File: src/rtl/ltssm_pkg.sv
// rtl/ltssm_pkg.sv - LTSSM substate/LPIF codes and timeout lookup helpers
package ltssm_pkg;

    typedef enum logic [3:0] {
        SS_DETECT_QUIET   = 4'd0,
        SS_DETECT_ACTIVE  = 4'd1,
        SS_POLL_ACTIVE    = 4'd2,
        SS_POLL_CFG       = 4'd3,
        SS_CFG_LW_START   = 4'd4,
        SS_CFG_LW_ACCEPT  = 4'd5,
        SS_CFG_LN_WAIT    = 4'd6,
        SS_CFG_LN_ACCEPT  = 4'd7,
        SS_CFG_COMPLETE   = 4'd8,
        SS_CFG_IDLE       = 4'd9,
        SS_L0             = 4'd10
    } substate_e;

    typedef enum logic [3:0] {
        LPIF_RESET   = 4'd0,
        LPIF_ACTIVE  = 4'd1,
        LPIF_RETRAIN = 4'd11
    } lpif_e;

    localparam logic [3:0] TIMER_IDLE  = 4'hF;
    localparam logic [3:0] LAST_TIMED  = 4'd9;
    localparam logic [5:0] ELAPSED_MAX = 6'h3F;

    // Residency limit in ms for a timed substate (0..9).
    function automatic logic [5:0] limit_ms(
        input logic [3:0] st,
        input int         t_detect,
        input int         t_poll_act,
        input int         t_poll_cfg,
        input int         t_cfg_start,
        input int         t_cfg_short
    );
        case (st)
            SS_DETECT_QUIET, SS_DETECT_ACTIVE: return 6'(t_detect);
            SS_POLL_ACTIVE:                    return 6'(t_poll_act);
            SS_POLL_CFG:                       return 6'(t_poll_cfg);
            SS_CFG_LW_START:                   return 6'(t_cfg_start);
            default:                           return 6'(t_cfg_short);
        endcase
    endfunction

    function automatic logic [3:0] timeout_target(input logic [3:0] st);
        return (st == SS_DETECT_QUIET) ? SS_DETECT_ACTIVE : SS_DETECT_QUIET;
    endfunction

endpackage

File: src/rtl/ltssm_timeout_ctrl_if.sv
// rtl/ltssm_timeout_ctrl_if.sv - LTSSM status in / timeout request out bundle
interface ltssm_timeout_ctrl_if;
    logic       timerEnable;
    logic [3:0] substateTx;
    logic [3:0] substateRx;
    logic [3:0] lpifStateStatus;
    logic       linkUp;
    logic       timeoutPulse;
    logic [3:0] timeoutGoto;
    logic       forceDetect;
    logic [3:0] timerState;
    logic [5:0] elapsedMs;

    modport master (
        output timerEnable, substateTx, substateRx, lpifStateStatus, linkUp,
        input  timeoutPulse, timeoutGoto, forceDetect, timerState, elapsedMs
    );

    modport slave (
        input  timerEnable, substateTx, substateRx, lpifStateStatus, linkUp,
        output timeoutPulse, timeoutGoto, forceDetect, timerState, elapsedMs
    );
endinterface

File: src/rtl/ltssm_ms_prescaler.sv
// rtl/ltssm_ms_prescaler.sv - clk-cycle to 1 ms tick divider with clear and enable
module ltssm_ms_prescaler #(
    parameter int TICKS_PER_MS = 100000
) (
    input  logic clk,
    input  logic reset,
    input  logic clear,
    input  logic en,
    output logic msTick
);
    localparam int                CNT_W    = $clog2(TICKS_PER_MS);
    localparam logic [CNT_W-1:0] CNT_LAST = CNT_W'(TICKS_PER_MS - 1);

    logic [CNT_W-1:0] cnt_q;
    logic [CNT_W-1:0] cnt_d;
    logic             at_last;

    assign at_last = (cnt_q == CNT_LAST);
    assign msTick  = en && at_last;

    always_comb begin
        cnt_d = cnt_q;
        if (clear) begin
            cnt_d = '0;
        end else if (en) begin
            cnt_d = at_last ? '0 : cnt_q + 1'b1;
        end
    end

    always_ff @(posedge clk or negedge reset) begin
        if (!reset) begin
            cnt_q <= '0;
        end else begin
            cnt_q <= cnt_d;
        end
    end
endmodule

File: src/rtl/ltssm_timeout_ctrl.sv
// rtl/ltssm_timeout_ctrl.sv - per-substate residency timer issuing LTSSM exit requests
module ltssm_timeout_ctrl
    import ltssm_pkg::*;
#(
    parameter int TICKS_PER_MS   = 100000,
    parameter int T_DETECT_MS    = 12,
    parameter int T_POLL_ACT_MS  = 24,
    parameter int T_POLL_CFG_MS  = 48,
    parameter int T_CFG_START_MS = 24,
    parameter int T_CFG_SHORT_MS = 2
) (
    input logic                 clk,
    input logic                 reset,
    ltssm_timeout_ctrl_if.slave bus
);
    logic [3:0] timer_state_q, timer_state_d;
    logic [5:0] elapsed_q, elapsed_d;
    logic       fired_q, fired_d;
    logic       pulse_q, pulse_d;
    logic [3:0] goto_q, goto_d;
    logic       force_q, force_d;

    logic       same_sub;
    logic       link_idle;
    logic       idle_clear;
    logic       entry;
    logic       counting;
    logic       ps_clear;
    logic       ms_tick;
    logic [5:0] limit;
    logic [5:0] elapsed_inc;

    assign same_sub   = (bus.substateTx == bus.substateRx);
    assign link_idle  = (bus.lpifStateStatus != 4'(LPIF_RESET)) || bus.linkUp;
    // A Tx/Rx disagreement is a transient: it freezes the timer rather than clearing it.
    assign idle_clear = link_idle || (same_sub && (bus.substateTx > LAST_TIMED));
    assign entry      = !idle_clear && same_sub && (bus.substateTx != timer_state_q);
    assign counting   = !idle_clear && same_sub && !entry && bus.timerEnable;
    assign ps_clear   = idle_clear || entry;

    assign limit = limit_ms(timer_state_q, T_DETECT_MS, T_POLL_ACT_MS, T_POLL_CFG_MS,
                            T_CFG_START_MS, T_CFG_SHORT_MS);
    assign elapsed_inc = elapsed_q + 6'd1;

    ltssm_ms_prescaler #(
        .TICKS_PER_MS (TICKS_PER_MS)
    ) u_prescaler (
        .clk    (clk),
        .reset  (reset),
        .clear  (ps_clear),
        .en     (counting),
        .msTick (ms_tick)
    );

    always_comb begin
        timer_state_d = timer_state_q;
        elapsed_d     = elapsed_q;
        fired_d       = fired_q;
        pulse_d       = 1'b0;
        goto_d        = 4'd0;
        force_d       = 1'b0;
        if (ps_clear) begin
            timer_state_d = idle_clear ? TIMER_IDLE : bus.substateTx;
            elapsed_d     = '0;
            fired_d       = 1'b0;
        end else if (counting && ms_tick) begin
            if (elapsed_q != ELAPSED_MAX) begin
                elapsed_d = elapsed_inc;
            end
            // The fired flag keeps an ignored request from being reissued.
            if (!fired_q && (elapsed_q != ELAPSED_MAX) && (elapsed_inc == limit)) begin
                pulse_d = 1'b1;
                goto_d  = timeout_target(timer_state_q);
                force_d = (timer_state_q >= 4'(SS_POLL_ACTIVE));
                fired_d = 1'b1;
            end
        end
    end

    always_ff @(posedge clk or negedge reset) begin
        if (!reset) begin
            timer_state_q <= TIMER_IDLE;
            elapsed_q     <= '0;
            fired_q       <= 1'b0;
            pulse_q       <= 1'b0;
            goto_q        <= 4'd0;
            force_q       <= 1'b0;
        end else begin
            timer_state_q <= timer_state_d;
            elapsed_q     <= elapsed_d;
            fired_q       <= fired_d;
            pulse_q       <= pulse_d;
            goto_q        <= goto_d;
            force_q       <= force_d;
        end
    end

    assign bus.timeoutPulse = pulse_q;
    assign bus.timeoutGoto  = goto_q;
    assign bus.forceDetect  = force_q;
    assign bus.timerState   = timer_state_q;
    assign bus.elapsedMs    = elapsed_q;
endmodule

File: src/flat_wrapper.sv
// flat-port wrapper written by rule: the top's interface ports become plain ports
module ltssm_timeout_ctrl_flat import ltssm_pkg::*;
#(
    parameter int TICKS_PER_MS   = 100000,
    parameter int T_DETECT_MS    = 12,
    parameter int T_POLL_ACT_MS  = 24,
    parameter int T_POLL_CFG_MS  = 48,
    parameter int T_CFG_START_MS = 24,
    parameter int T_CFG_SHORT_MS = 2
)
  (clk, reset, bus_timerEnable, bus_substateTx, bus_substateRx, bus_lpifStateStatus, bus_linkUp, bus_timeoutPulse, bus_timeoutGoto, bus_forceDetect, bus_timerState, bus_elapsedMs);
  ltssm_timeout_ctrl_if bus_i ();
  input logic clk;
  input logic reset;
  input wire logic [$bits(bus_i.timerEnable)-1:0] bus_timerEnable;
  input wire logic [$bits(bus_i.substateTx)-1:0] bus_substateTx;
  input wire logic [$bits(bus_i.substateRx)-1:0] bus_substateRx;
  input wire logic [$bits(bus_i.lpifStateStatus)-1:0] bus_lpifStateStatus;
  input wire logic [$bits(bus_i.linkUp)-1:0] bus_linkUp;
  output wire logic [$bits(bus_i.timeoutPulse)-1:0] bus_timeoutPulse;
  output wire logic [$bits(bus_i.timeoutGoto)-1:0] bus_timeoutGoto;
  output wire logic [$bits(bus_i.forceDetect)-1:0] bus_forceDetect;
  output wire logic [$bits(bus_i.timerState)-1:0] bus_timerState;
  output wire logic [$bits(bus_i.elapsedMs)-1:0] bus_elapsedMs;
  assign bus_i.timerEnable = bus_timerEnable;
  assign bus_i.substateTx = bus_substateTx;
  assign bus_i.substateRx = bus_substateRx;
  assign bus_i.lpifStateStatus = bus_lpifStateStatus;
  assign bus_i.linkUp = bus_linkUp;
  assign bus_timeoutPulse = bus_i.timeoutPulse;
  assign bus_timeoutGoto = bus_i.timeoutGoto;
  assign bus_forceDetect = bus_i.forceDetect;
  assign bus_timerState = bus_i.timerState;
  assign bus_elapsedMs = bus_i.elapsedMs;
  ltssm_timeout_ctrl #(.TICKS_PER_MS(TICKS_PER_MS), .T_DETECT_MS(T_DETECT_MS), .T_POLL_ACT_MS(T_POLL_ACT_MS), .T_POLL_CFG_MS(T_POLL_CFG_MS), .T_CFG_START_MS(T_CFG_START_MS), .T_CFG_SHORT_MS(T_CFG_SHORT_MS)) u_core (.clk(clk), .reset(reset), .bus(bus_i));
endmodule
File: config.mk
export PLATFORM = ihp-sg13g2
export DESIGN_NAME = ltssm_timeout_ctrl_flat
export DESIGN_NICKNAME = d
export VERILOG_FILES = /design/src/rtl/ltssm_pkg.sv /design/src/rtl/ltssm_timeout_ctrl_if.sv /design/src/rtl/ltssm_ms_prescaler.sv /design/src/rtl/ltssm_timeout_ctrl.sv /design/src/flat_wrapper.sv
export SDC_FILE = /design/constraint.sdc
export NUM_CORES = 1
export LEC_CHECK = 0
export BUFFER_PORTS_ARGS = -buffer_cell sg13g2_buf_1
export CAP_MARGIN = 20
export CORE_MARGIN = 20
export CORE_UTILIZATION = 37
export CTS_CLUSTER_SIZE = 8
export DETAILED_ROUTE_END_ITERATION = 12
export MAX_ROUTING_LAYER = Metal4
export PLACE_DENSITY = 0.58
export SYNTH_ARGS = -nofsm -noshare
export SYNTH_HDL_FRONTEND = slang
export SYNTH_SLANG_ARGS = --single-unit
export TNS_END_PERCENT = 5
File: constraint.sdc
create_clock -name clk -period 1.6 [get_ports clk]
set_input_delay 0.24 -clock clk [delete_from_list [all_inputs] [get_ports clk]]
set_output_delay 0.24 -clock clk [all_outputs]
set_load 0.03 [all_outputs]
Word-level counts from Yosys, hierarchy flattened --
Index checks and enable logic that the tools add are counted.
Word-level totals: register bits 34, word-level logic and storage cells 66, input bits 16
Operators by class: add/sub/neg operators 2, multiplexer cells 21, reductions and logical operators 25, eq/ne operators 9, order comparisons 2
Operators with widths (number):
- $mux 17 | 3
- $mux 6 | 3
- $pmux 6 s3 | 1
- $add 17x1->17 const B | 1
- $eq 17x17->1 const B | 1
- $mux 4 | 4
- $mux 1 | 10
- $logic_and 1x1->1 | 9
- $eq 4x2->1 const B | 2
- $reduce_bool 2->1 | 4
- $add 6x1->6 const B | 1
- $eq 6x6->1 | 1
- $ne 6x6->1 const B | 1
- $eq 4x1->1 const B | 1
- $eq 4x3->1 const B | 1
- $eq 4x4->1 | 1
- $ge 4x2->1 const B | 1
- $gt 4x4->1 const B | 1
- $logic_not 4->1 | 1
- $ne 4x4->1 | 1
- $reduce_and 2->1 | 2
- $reduce_bool 4->1 | 1
- $reduce_or 2->1 | 2
- $logic_not 1->1 | 3
- $logic_or 1x1->1 | 3

Logic depth before layout (Yosys ltp) --
Gate-level depths: netlist (run 1).
depth after elaboration 13, mapped depth 8, depth with buffers taken out 6

Hierarchy --
A second synthesis (run 1) with hierarchy kept.
Second synthesis, totals: cell total of the unflattened synthesis 226, area total of the unflattened synthesis 3474.5 µm²
By module, submodules not included:
- ltssm_timeout_ctrl | times used 1, area each 1827.0 µm², cells each 122, seq. area each 685.8 µm²
- ltssm_ms_prescaler | times used 1, area each 1647.5 µm², cells each 104, seq. area each 832.8 µm²

Worst setup path after synthesis (run 1) --
Ideal clock, no wire load.
path type flip-flop to flip-flop, from reg u_core.elapsed_q[0] (netlist: u_core.bus.elapsedMs[0]), to reg u_core.goto_q[0] (netlist: u_core.bus.timeoutGoto[0]), arrival time 1.228 ns, path slack 0.237 ns, required time 1.464 ns, cell stages (with the launch flop) 8, cell sequence dfrbpq_1 -> buf_2 -> and4_1 -> buf_1 -> a221oi_1 -> nand3_1 -> or4_1 -> nor4_2
Between the ends: longest elaborated chain between the ends 6, elaborated cells on any way between the ends 8, classes of those cells add/sub: 1; eq/ne: 2; mux: 3; reduce/logical: 2
Ends and longest elaborated chain:
- from (decl) | RTL line ltssm_timeout_ctrl.sv:17 | logic [5:0] elapsed_q, elapsed_d;
- from (signal assigned) | RTL line ltssm_timeout_ctrl.sv:90 | elapsed_q <= elapsed_d;
- $add 6x1->6 or $ne 6x6->1 (tied branches) | RTL line ltssm_timeout_ctrl.sv:43, ltssm_timeout_ctrl.sv:71
- $eq 6x6->1 or $logic_and 1x1->1 (tied branches) | RTL line ltssm_timeout_ctrl.sv:71 | if (!fired_q && (elapsed_q != ELAPSED_MAX) && (elapsed_inc == limit)) begin
- $logic_and 1x1->1 * | RTL line ltssm_timeout_ctrl.sv:71
- $mux 4 * | RTL line ltssm_timeout_ctrl.sv:71
- $mux 4 * | RTL line ltssm_timeout_ctrl.sv:66 | end else if (counting && ms_tick) begin
- $mux 4 * | RTL line ltssm_timeout_ctrl.sv:62 | if (ps_clear) begin
- net u_core.goto_d[0] | RTL line ltssm_timeout_ctrl.sv:20 | logic [3:0] goto_q, goto_d;
- to (signal assigned) | RTL line ltssm_timeout_ctrl.sv:93 | goto_q <= goto_d;
- to (decl) | RTL line ltssm_timeout_ctrl.sv:20
The timed path passes the listed nets; every way through them passes the cells marked *. A chain may end at the register's enable or synchronous reset.

Final worst setup path (run 1) --
from reg u_core.timer_state_q[1] (netlist: u_core.bus.timerState[1]), to reg u_core.goto_q[0] (netlist: u_core.bus.timeoutGoto[0])
Between the ends: longest elaborated chain between the ends 9, elaborated cells on any way between the ends 22, classes of those cells eq/ne: 6; mux: 5; reduce/logical: 11
Ends and longest elaborated chain:
- from (decl) | RTL line ltssm_timeout_ctrl.sv:16 | logic [3:0] timer_state_q, timer_state_d;
- from (signal assigned) | RTL line ltssm_timeout_ctrl.sv:89 | timer_state_q <= timer_state_d;
- parallel branches: the longest is 8 deep, another holds $pmux 6 s3
- $mux 4 * | RTL line ltssm_timeout_ctrl.sv:62
- net u_core.goto_d[0] | RTL line ltssm_timeout_ctrl.sv:20
Mark *: on every way through the listed nets, which the timed path passes.

==> results of run 1 <==
final timing paths:
| check | depth (start not counted) | to | startpoint |
|---|---|---|---|
| max in group asynchronous | 2 | u_core.bus.elapsedMs[2]$_DFFE_PN0P_ | reset |
| min in group asynchronous | 1 | u_core.u_prescaler.cnt_q[3]$_DFFE_PN0P_ | reset |
| worst min register to register | 2 | u_core.fired_q$_DFFE_PN0P_ | u_core.fired_q$_DFFE_PN0P_ |
| worst min-delay path | 3 | u_core.bus.timerState[0]$_DFFE_PN1P_ | bus_substateTx[0] |
| worst max register to register | 6 | u_core.bus.timeoutGoto[0]$_DFF_PN0_ | u_core.bus.timerState[1]$_DFFE_PN1P_ |
| worst max-delay path | 6 | u_core.bus.timeoutGoto[0]$_DFF_PN0_ | u_core.bus.timerState[1]$_DFFE_PN1P_ |
report_power, final:
part | internal (mW) | switching [mW]
registers | 1.05 | 0.000196
clock network | 0.207 | 0.179
logic | 0.0189 | 0.0381
through the flow:
stage	instance area, um2	setup WS [ns]	util [%]	hold slack (ns)
2_1_floorplan	3440	0.2368	-	0.2699
3_3_place_gp	3703	0.1061	42.52	0.2844
3_5_place_dp	3703	0.07665	42.52	0.2844
4_1_cts	3839	0.1964	44.08	0.2779
5_1_grt	3839	0.09409	44.08	0.2835
6_report	3839	0.2124	44.08	0.2810
logic make-up after synthesis:
| group | after synthesis | synth area share [%] |
|---|---|---|
| AOI/OAI and AO/OA | 36 | 10.64 |
| and+or+nand+nor | 104 | 29.93 |
| buffers and inverters | 25 | 4.714 |
| DFF | 31 | 44.33 |
| xor gates and xnor gates | 24 | 10.17 |
| other | 1 | 0.2119 |
final cells by class:
class,instances,area [um2]
clock buffer,9,130.6
clock inverter,1,5.443
fill,551,4870
inverter,15,81.65
multi-input combinational,164,1738
sequential,31,1519
tie,3,21.77
timing repair buffer,47,342.9
critical path, stage by stage, from the launching register on:
cell and delay [ns]:
dfrbpq_1 0.27, xnor2_1 0.12, nor4_2 0.20, and4_1 0.21
nand3_1 0.09, or4_1 0.27, nor4_2 0.10
sequential cells by signal, summed over array words and instances, names as in the netlist:
signal / flops
u_core.bus.timeoutPulse: 1
u_core.bus.timeoutGoto: 1
u_core.u_prescaler.cnt_q: 17
u_core.fired_q: 1
u_core.bus.forceDetect: 1
u_core.bus.timerState: 4
u_core.bus.elapsedMs: 6
cell usage in the layout, fill, tap and decap left out, types with 5 or more instances in the layout:
master / netlist / final
nand2_1: 26 / 26
and3_1: 8 / 8
xor2_1: 13 / 13
a21o_1: 5 / 5
inv_1: 15 / 16
xnor2_1: 11 / 11
dfrbpq_1: 31 / 31
and2_1: 7 / 7
nor2_1: 16 / 16
and4_1: 8 / 8
nand3b_1: 5 / 5
nand4_1: 7 / 7
buf_1: 6 / 46
nand3_1: 9 / 9
o21ai_1: 9 / 9
buf_4: 0 / 9
a21oi_1: 17 / 17
layer usage:
layer	part of all wire [%]	up-vias	GRT usage, %	wire [um]
Metal1	-	888	-	-
Metal2	49	745	10.97	3032
Metal3	50	8	8.828	3101
Metal4	0.82	0	0	51
Metal5	0	-	-	0
==> results.py, run 1 <==
metrics = {
    "synthesis": {
        "yosysTopAreaCell": "dfrbpq_1",
        "synth_cell_types": 28,
        "yosysWarnings": 1,
        "ys_seq_area_share_pct": 44.33,
        "synth.area.top_cells": "dfrbpq_1 (44%), nand2_1 (5.5%), xor2_1 (5.5%)",
        "ys.flop_type": "dfrbpq_1",
        "synth_top_area_share_pct": 44.33,
        "synth_seq_cells": 31,
        "synthTopCellsByCount": "dfrbpq_1 (31), nand2_1 (26), a21oi_1 (17)",
        "syn-instance-count": 221,
        "avgSynthCellArea_um2": 15.50,
        "synth_most_common_cell": "dfrbpq_1",
        "synthesis.area_mm2": 0.003426,
    },
    "placed_design": {
        "placedCellCount": 260,
        "dp_hpwl_mm": 4.898,
        "port_buffers": 28,
        "routabilityCongestion": 0.6564,
    },
    "floorplan": {
        "taps": 0,
        "ios": 32,
        "rows": 24,
        "initial_utilization_pct": 39.33,
        "dieArea_mm2": 0.01856,
        "core_mm2": 0.008709,
        "die_w_um": 136.2,
        "dieHeight_um": 136.2,
    },
    "cts": {
        "postCtsResizedCells": 0,
        "cts_setup_buffers": 0,
        "clk_pin_slew_ns": 0.04,
        "cts_tree": "done",
        "ctsHoldBuffers": 0,
        "root_buffer": "buf_4",
        "clockBufferDepth": 2,
        "numCtsBuffers": 9,
        "h-tree-depth": 3,
        "insertion_delay_ns": 0.22,
        "cts_sinks": 31,
    },
    "global_route": {
        "grt_pass1_wl_mm": 9.972,
        "grt_pass1_vias": 1713,
        "grt_max_degree": 9,
        "grt_overflow": 0,
        "track_usage_pct": 6.813,
        "antenna_found_initial": 0,
    },
    "job": {
        "cap_viol_max_count": 0,
    },
    "worst_setup_path": {
        "critPathLaunchType": "register",
        "worstPathArrival_ns": 1.47,
        "crit_required_ns": 1.68,
        "critPathMaxFanout": 7,
        "endpoint_kind": "register",
        "critPathKind": "register to register",
        "ff2ff_setup_slack_ns": 0.21,
    },
    "timing": {
        "fin_crit_ns": 1.388,
        "setup_tns_ns": 0,
        "slew_viol_final": 0,
        "hold_violations": 0,
        "fin_crit_sh_pct": 86.72,
        "worst_pin_slew_ns": 0.2964,
        "fin_worst_skew_ns": 0.003350,
        "setup_viol": 0,
        "rsz0062_at_grt": "no",
        "fmax_mhz": 720.7,
        "drv_fanout": 0,
        "maxSlewHeadroom_pct": 88.18,
    },
    "route": {
        "vias_per_cell": 6.078,
        "ant_nets": 0,
        "route.detailed.drc": 0,
        "drtIter0Drc": 58,
        "wl_per_cell_um": 22.91,
        "drt_wl_total_mm": 6.185,
        "drtPass1Iterations": 4,
        "num_vias": 1641,
    },
    "power_and_ir_drop": {
        "peakVddDrop_v": 0.002193,
        "total_power_mw": 1.490,
        "powerDensity_mw_per_mm2": 388.2,
        "p_leak_nw": 313.3,
    },
    "finish": {
        "drive_gt1_share_pct": 4.815,
        "n_antenna_cell": 0,
        "syn_to_final_growth_pct": 12.08,
        "fin_nets": 287,
        "fin_cells": 270,
    },
    "worst_hold_path": {
        "hold_path.class": "input port to register",
    },
    "status": {
        "status": "finished, final reports clean",
    },
}
No activity file was read; power rests on OpenSTA's default activity.
==> run 2, diff against run 1 <==
--- a/config.mk
+++ b/config.mk
@@ -14,3 +14,3 @@
 export MAX_ROUTING_LAYER = Metal4
-export PLACE_DENSITY = 0.58
+export PLACE_DENSITY = 0.67
 export SYNTH_ARGS = -nofsm -noshare
--- a/constraint.sdc
+++ b/constraint.sdc
@@ -3,2 +3,2 @@
 set_output_delay 0.24 -clock clk [all_outputs]
-set_load 0.03 [all_outputs]
+set_load 0.1 [all_outputs]
==> run 2 against run 1 <==
- die area is the same
- combinational power grew 18%
- utilization grew 0.063 points
- maximum frequency shrank 2.5%
- critical endpoint unchanged
- sequential cell count is the same
- cell count shrank 0.74%
- non-clock buffer count shrank 2
- clock skew grew 0.0029 ns
- via count shrank 0.12%
- global-route usage grew 0.10 points
- sequential share of layout area is essentially flat
- clock-buffer cell count is the same
- critical path type unchanged
==> results.py, run 2 (synthesized netlist as in run 1, its figures left out) <==
metrics = {
    "global_route": {
        "use_metal2_pct": 12.60,
        "grt_max_degree": 9,
        "use_metal3_pct": 7.810,
        "grt_overflow": 0,
        "grt_pass1_wl_mm": 10.10,
        "track_usage_pct": 6.914,
        "use_metal4_pct": 0.05152,
        "antenna_found_initial": 0,
        "top_usage_layer": "Metal2",
        "grt_pass1_vias": 1669,
    },
    "floorplan": {
        "core_mm2": 0.008709,
        "ios": 32,
        "dieArea_mm2": 0.01856,
        "rows": 24,
        "taps": 0,
        "initial_utilization_pct": 39.33,
        "dieHeight_um": 136.2,
        "die_w_um": 136.2,
    },
    "power_and_ir_drop": {
        "peakVddDrop_v": 0.003468,
        "p_sw_mw": 0.2360,
        "p_int_mw": 1.273,
        "clkPwrFrac_pct": 26.2,
        "powerDensity_mw_per_mm2": 392.5,
        "p_leak_nw": 312.3,
        "switching_share_pct": 15.64,
        "p_comb_share_pct": 4.5,
        "seq_power_share_pct": 69.4,
    },
    "route": {
        "drt_wl_total_mm": 6.246,
        "vias_per_cell": 6.116,
        "ant_nets": 0,
        "wl_per_cell_um": 23.31,
        "num_vias": 1639,
        "route.detailed.drc": 0,
        "drtIter0Drc": 69,
        "drtPass1Iterations": 4,
    },
    "timing": {
        "fin_crit_sh_pct": 88.98,
        "rsz0062_at_grt": "no",
        "worst_pin_slew_ns": 0.4315,
        "setup_tns_ns": 0,
        "maxSlewHeadroom_pct": 82.79,
        "slew_viol_final": 0,
        "hold_violations": 0,
        "fin_worst_skew_ns": 0.006292,
        "drv_fanout": 0,
        "setup_viol": 0,
        "fin_crit_ns": 1.424,
        "fmax_mhz": 702.4,
    },
    "finish": {
        "drive_gt1_share_pct": 5.970,
        "largest_register": "u_core.u_prescaler.cnt_q",
        "final_common_cell": "buf_1",
        "mostFrequentLayoutCells": "buf_1 (42), dfrbpq_1 (30), nand2_1 (26)",
        "largest_register_ffs": 17,
        "n_antenna_cell": 0,
        "final_util_pct": 44.15,
        "syn_to_final_growth_pct": 12.24,
        "fin_nets": 285,
    },
    "worst_setup_path": {
        "cp_top_family": "simple AND/OR/NAND/NOR gates",
        "critPathBufInv": 0,
        "worstPathArrival_ns": 1.51,
        "critPathLaunchType": "register",
        "crit_required_ns": 1.68,
        "critPathKind": "register to register",
        "cp_slowest_stage_delay_ns": 0.28,
        "timing.critical_path.mode_cell": "nor4_2",
        "critPathSlowestCell": "or4_1",
        "endpoint_kind": "register",
        "path_cells": "xnor2_1, nor4_2, and4_1, nand3_1, or4_1, nor4_2",
        "critPathMaxFanout": 7,
        "ff2ff_setup_slack_ns": 0.18,
    },
    "placed_design": {
        "dp_hpwl_mm": 4.954,
        "port_buffers": 28,
        "routabilityCongestion": 0.6747,
    },
    "worst_hold_path": {
        "hold_path.class": "input port to register",
    },
    "cts": {
        "cts_sinks": 31,
        "clockBufferDepth": 2,
        "ctsHoldBuffers": 0,
        "postCtsResizedCells": 0,
        "clk_pin_slew_ns": 0.04,
        "cts_setup_buffers": 0,
        "numCtsBuffers": 9,
        "cts_tree": "done",
        "insertion_delay_ns": 0.22,
        "h-tree-depth": 3,
        "root_buffer": "buf_4",
    },
    "status": {
        "status": "finished, final reports clean",
    },
    "job": {
        "cap_viol_max_count": 0,
    },
}
## run 2: changes by cell type in the layout (fill, tap and decap cells not counted), sizes merged
| cell | delta |
|---|---|
| buf | -2 |
## run 2: cell type report
type / instances / area [um2]
Clock buffer: 9 / 130.6
Clock inverter: 1 / 5.443
Fill cell: 547 / 4864
Inverter: 15 / 81.65
Multi-Input combinational cell: 164 / 1738
Sequential cell: 31 / 1520
Tie cell: 3 / 21.77
Timing Repair Buffer: 45 / 346.6
## run 2: final timing paths
| kind | startpoint | to | cells past startpoint |
|---|---|---|---|
| setup / recovery | u_core.bus.timerState[3]$_DFFE_PN1P_ | u_core.bus.timeoutGoto[0]$_DFF_PN0_ | 6 |
| hold / removal | bus_substateTx[0] | u_core.bus.timerState[0]$_DFFE_PN1P_ | 3 |
| setup reg to reg | u_core.bus.timerState[3]$_DFFE_PN1P_ | u_core.bus.timeoutGoto[0]$_DFF_PN0_ | 6 |
| hold reg to reg | u_core.fired_q$_DFFE_PN0P_ | u_core.fired_q$_DFFE_PN0P_ | 2 |
| max in group asynchronous | reset | u_core.bus.elapsedMs[1]$_DFFE_PN0P_ | 3 |
| min in group asynchronous | reset | u_core.u_prescaler.cnt_q[8]$_DFFE_PN0P_ | 1 |
## run 2: power by group through the flow
| stage | combinational (mW) | sequential, mW | clock [mW] |
|---|---|---|---|
| finish | 0.0674 | 1.05 | 0.395 |
| global route | 0.0731 | 1.05 | 0.436 |
| CTS | 0.0674 | 1.05 | 0.405 |
| detailed placement | 0.0673 | 1.06 | 0 |
| global placement | 0.0656 | 1.06 | 0 |
| floorplan | 0.0371 | 1.06 | 0 |
## run 2: stage by stage
stage                     hold WS [ns]  instance area [um2]  cells  power [mW]  setup WS, ns
after floorplan                 0.2699                 3442    223       1.096       0.02915
after global placement          0.2836                 3709    258       1.124        0.1557
after detailed placement        0.2954                 3709    258       1.126       0.09750
after CTS                       0.2738                 3845    268       1.519        0.1785
after global routing            0.2855                 3845    268       1.555       0.08503
final                           0.2784                 3845    268       1.509        0.1763
## run 2: worst reg2reg max path, stage delays in order (launching register included)
cell and delay (ns):
dfrbpq_1 0.26, xnor2_1 0.13, nor4_2 0.21, and4_1 0.21, nand3_1 0.09, or4_1 0.28
nor4_2 0.10
## run 2: layer usage
layer | routed length [um] | up-vias
Metal1 | - | 877
Metal2 | 3283 | 740
Metal3 | 2862 | 22
Metal4 | 100 | 0
Metal5 | 0 | -
==> run 3, diff against run 2 <==
- ABC_AREA: not set -> 1
==> run 3 against run 2 <==
- sequential power hardly changed
- die area fell by 1.0%
- synthesized area decreased by 1.5%
- critical endpoint is now u_core.u_prescaler.cnt_q[10]$_DFFE_PN0P_
- largest cell class unchanged
- maximum frequency grew 1.6%
==> results.py, run 3 <==
metrics = {
    "global_route": {
        "antenna_found_initial": 0,
        "grt_overflow": 0,
        "grt_max_degree": 9,
        "track_usage_pct": 6.773,
        "grt_pass1_wl_mm": 9.993,
        "grt_pass1_vias": 1712,
    },
    "synthesis": {
        "synth_cell_types": 27,
        "synth_most_common_cell": "nand2_1",
        "synth.area.top_cells": "dfrbpq_1 (45%), nand2_1 (8.4%), nor2_1 (5.6%)",
        "synthTopCellsByCount": "nand2_1 (39), inv_1 (33), dfrbpq_1 (31)",
        "synth_seq_cells": 31,
        "syn-instance-count": 247,
        "ys_seq_area_share_pct": 45.00,
        "avgSynthCellArea_um2": 13.66,
        "ys.flop_type": "dfrbpq_1",
        "synth_top_area_share_pct": 45.00,
        "synthesis.area_mm2": 0.003375,
        "yosysTopAreaCell": "dfrbpq_1",
        "yosysWarnings": 1,
    },
    "timing": {
        "worst_pin_slew_ns": 0.4266,
        "slew_viol_final": 0,
        "fin_worst_skew_ns": 0.007214,
        "drv_fanout": 0,
        "fin_crit_sh_pct": 87.60,
        "fin_crit_ns": 1.402,
        "maxSlewHeadroom_pct": 82.99,
        "setup_tns_ns": 0,
        "whs_ns": 0.2784,
        "hold_violations": 0,
        "rsz0062_at_grt": "no",
        "fmax_mhz": 713.5,
        "setup_viol": 0,
    },
    "route": {
        "drtIter0Drc": 72,
        "wl_per_cell_um": 20.80,
        "wl_metal2_mm": 3.033,
        "drt_wl_total_mm": 6.054,
        "vias_per_cell": 5.691,
        "num_vias": 1656,
        "dr_wl_metal3_mm": 2.935,
        "wl_metal4_um": 84,
        "drtPass1Iterations": 4,
        "route.detailed.drc": 0,
        "ant_nets": 0,
    },
    "power_and_ir_drop": {
        "p_comb_share_pct": 4.5,
        "seq_power_share_pct": 69.7,
        "p_int_mw": 1.274,
        "peakVddDrop_v": 0.004408,
        "p_sw_mw": 0.2274,
        "switching_share_pct": 15.15,
        "powerDensity_mw_per_mm2": 401.1,
        "p_leak_nw": 311.2,
        "clkPwrFrac_pct": 25.7,
    },
    "cts": {
        "root_buffer": "buf_4",
        "clk_pin_slew_ns": 0.04,
        "cts_tree": "done",
        "ctsHoldBuffers": 0,
        "cts_setup_buffers": 0,
        "cts_sinks": 31,
        "numCtsBuffers": 9,
        "insertion_delay_ns": 0.22,
        "postCtsResizedCells": 0,
        "h-tree-depth": 3,
        "clockBufferDepth": 2,
    },
    "floorplan": {
        "initial_utilization_pct": 39.14,
        "taps": 0,
        "ios": 32,
        "dieHeight_um": 135.5,
        "rows": 24,
        "dieArea_mm2": 0.01836,
        "core_mm2": 0.008622,
        "die_w_um": 135.5,
    },
    "placed_design": {
        "dp_hpwl_mm": 4.977,
        "port_buffers": 28,
        "routabilityCongestion": 0.6938,
        "placed_area_mm2": 0.003607,
    },
    "worst_setup_path": {
        "critPathMaxFanout": 7,
        "critPathKind": "register to register",
        "endpoint_kind": "register",
        "worstReg2RegEnd": "u_core.u_prescaler.cnt_q[10]$_DFFE_PN0P_",
        "r2r-start": "u_core.bus.timerState[1]$_DFFE_PN1P_",
        "critPathLaunchType": "register",
        "worstPathArrival_ns": 1.50,
        "ff2ff_path_depth": 10,
        "crit_required_ns": 1.69,
        "ff2ff_setup_slack_ns": 0.20,
    },
    "finish": {
        "drive_gt1_share_pct": 9.278,
        "syn_to_final_growth_pct": 10.91,
        "stdcell_area_mm2": 0.003743,
        "final_util_pct": 43.41,
        "final_common_cell": "nand2_1",
        "largest_register_ffs": 17,
        "largest_register": "u_core.u_prescaler.cnt_q",
        "mostFrequentLayoutCells": "nand2_1 (39), buf_1 (37), inv_1 (34)",
        "fin_nets": 308,
        "n_antenna_cell": 0,
    },
    "worst_hold_path": {
        "holdCritStartpoint": "bus_substateTx[0]",
        "hold_path_depth": 3,
        "worstHoldEndpoint": "u_core.bus.timerState[0]$_DFFE_PN1P_",
        "hold_path.class": "input port to register",
    },
    "job": {
        "cap_viol_max_count": 0,
    },
    "status": {
        "status": "finished, final reports clean",
    },
}
[run 3: logic make-up (layout without fill, tap and decap cells)]
logic type | after synthesis | in the layout | synth area share [%]
simple gates | 125 | 125 | 31.88
buf+inv | 41 | 83 | 7.473
compound gates | 36 | 36 | 9.838
flops | 31 | 31 | 45.00
xor+xnor | 13 | 13 | 5.591
other cells | 1 | 3 | 0.2151
[run 3: layout make-up]
class	instances	area, um2
clock buffer	9	130.6
timing repair buffer	37	268.5
clock inverter	1	5.443
fill	559	4879
sequential	31	1519
tie	3	21.77
inverter	36	201.4
multi-input combinational	174	1597
[run 3: stage by stage]
stage	worst slack, ns	std cells	total power [mW]
2_1_floorplan	0.1015	249	1.101
3_3_place_gp	0.07177	281	1.125
6_report	0.1984	291	1.501
3_5_place_dp	0.03536	281	1.126
4_1_cts	0.1847	291	1.514
5_1_grt	0.04268	291	1.546
[run 3: metal layers]
layer   global-route usage, %  vias to the layer above  part of all wire [%]
Metal5                      -                        -                     0
Metal4                      0                        0                   1.4
Metal3                  8.020                       20                    48
Metal2                  11.90                      733                    50
Metal1                      -                      903                     -
[run 3: worst max-delay path by stage]
| stage | slack [ns] | cells after the start | to | start |
|---|---|---|---|---|
| after CTS | 0.18 | 10 | u_core.u_prescaler.cnt_q[10]$_DFFE_PN0P_ | u_core.bus.timerState[1]$_DFFE_PN1P_ |
| after global placement | 0.07 | 11 | u_core.u_prescaler.cnt_q[10]$_DFFE_PN0P_ | bus_substateTx[3] |
| after global routing | 0.04 | 10 | u_core.bus.elapsedMs[2]$_DFFE_PN0P_ | u_core.bus.elapsedMs[0]$_DFFE_PN0P_ |
| after detailed placement | 0.04 | 11 | u_core.u_prescaler.cnt_q[10]$_DFFE_PN0P_ | bus_substateTx[1] |
| after floorplan | 0.10 | 10 | u_core.bus.elapsedMs[0]$_DFFE_PN0P_ | u_core.bus.elapsedMs[0]$_DFFE_PN0P_ |
| final | 0.20 | 10 | u_core.u_prescaler.cnt_q[10]$_DFFE_PN0P_ | u_core.bus.timerState[1]$_DFFE_PN1P_ |
[run 3: worst max-delay path, cell delays in order (launching register included)]
cell and delay (ns):
dfrbpq_1 0.21, xnor2_1 0.10, nor2_1 0.08, nor2b_2 0.13, nand2_1 0.16, nand3_1 0.17, buf_1 0.18, inv_1 0.08
nor2_2 0.07, nor2_1 0.04, a21oi_1 0.05
[run 3: power by group through the flow]
stage / logic [mW] / registers [mW] / clock network (mW)
after CTS: 0.0680 / 1.05 / 0.400
after detailed placement: 0.0677 / 1.06 / 0
after global routing: 0.0741 / 1.05 / 0.427
final: 0.0679 / 1.05 / 0.387
after floorplan: 0.0417 / 1.06 / 0
after global placement: 0.0668 / 1.06 / 0
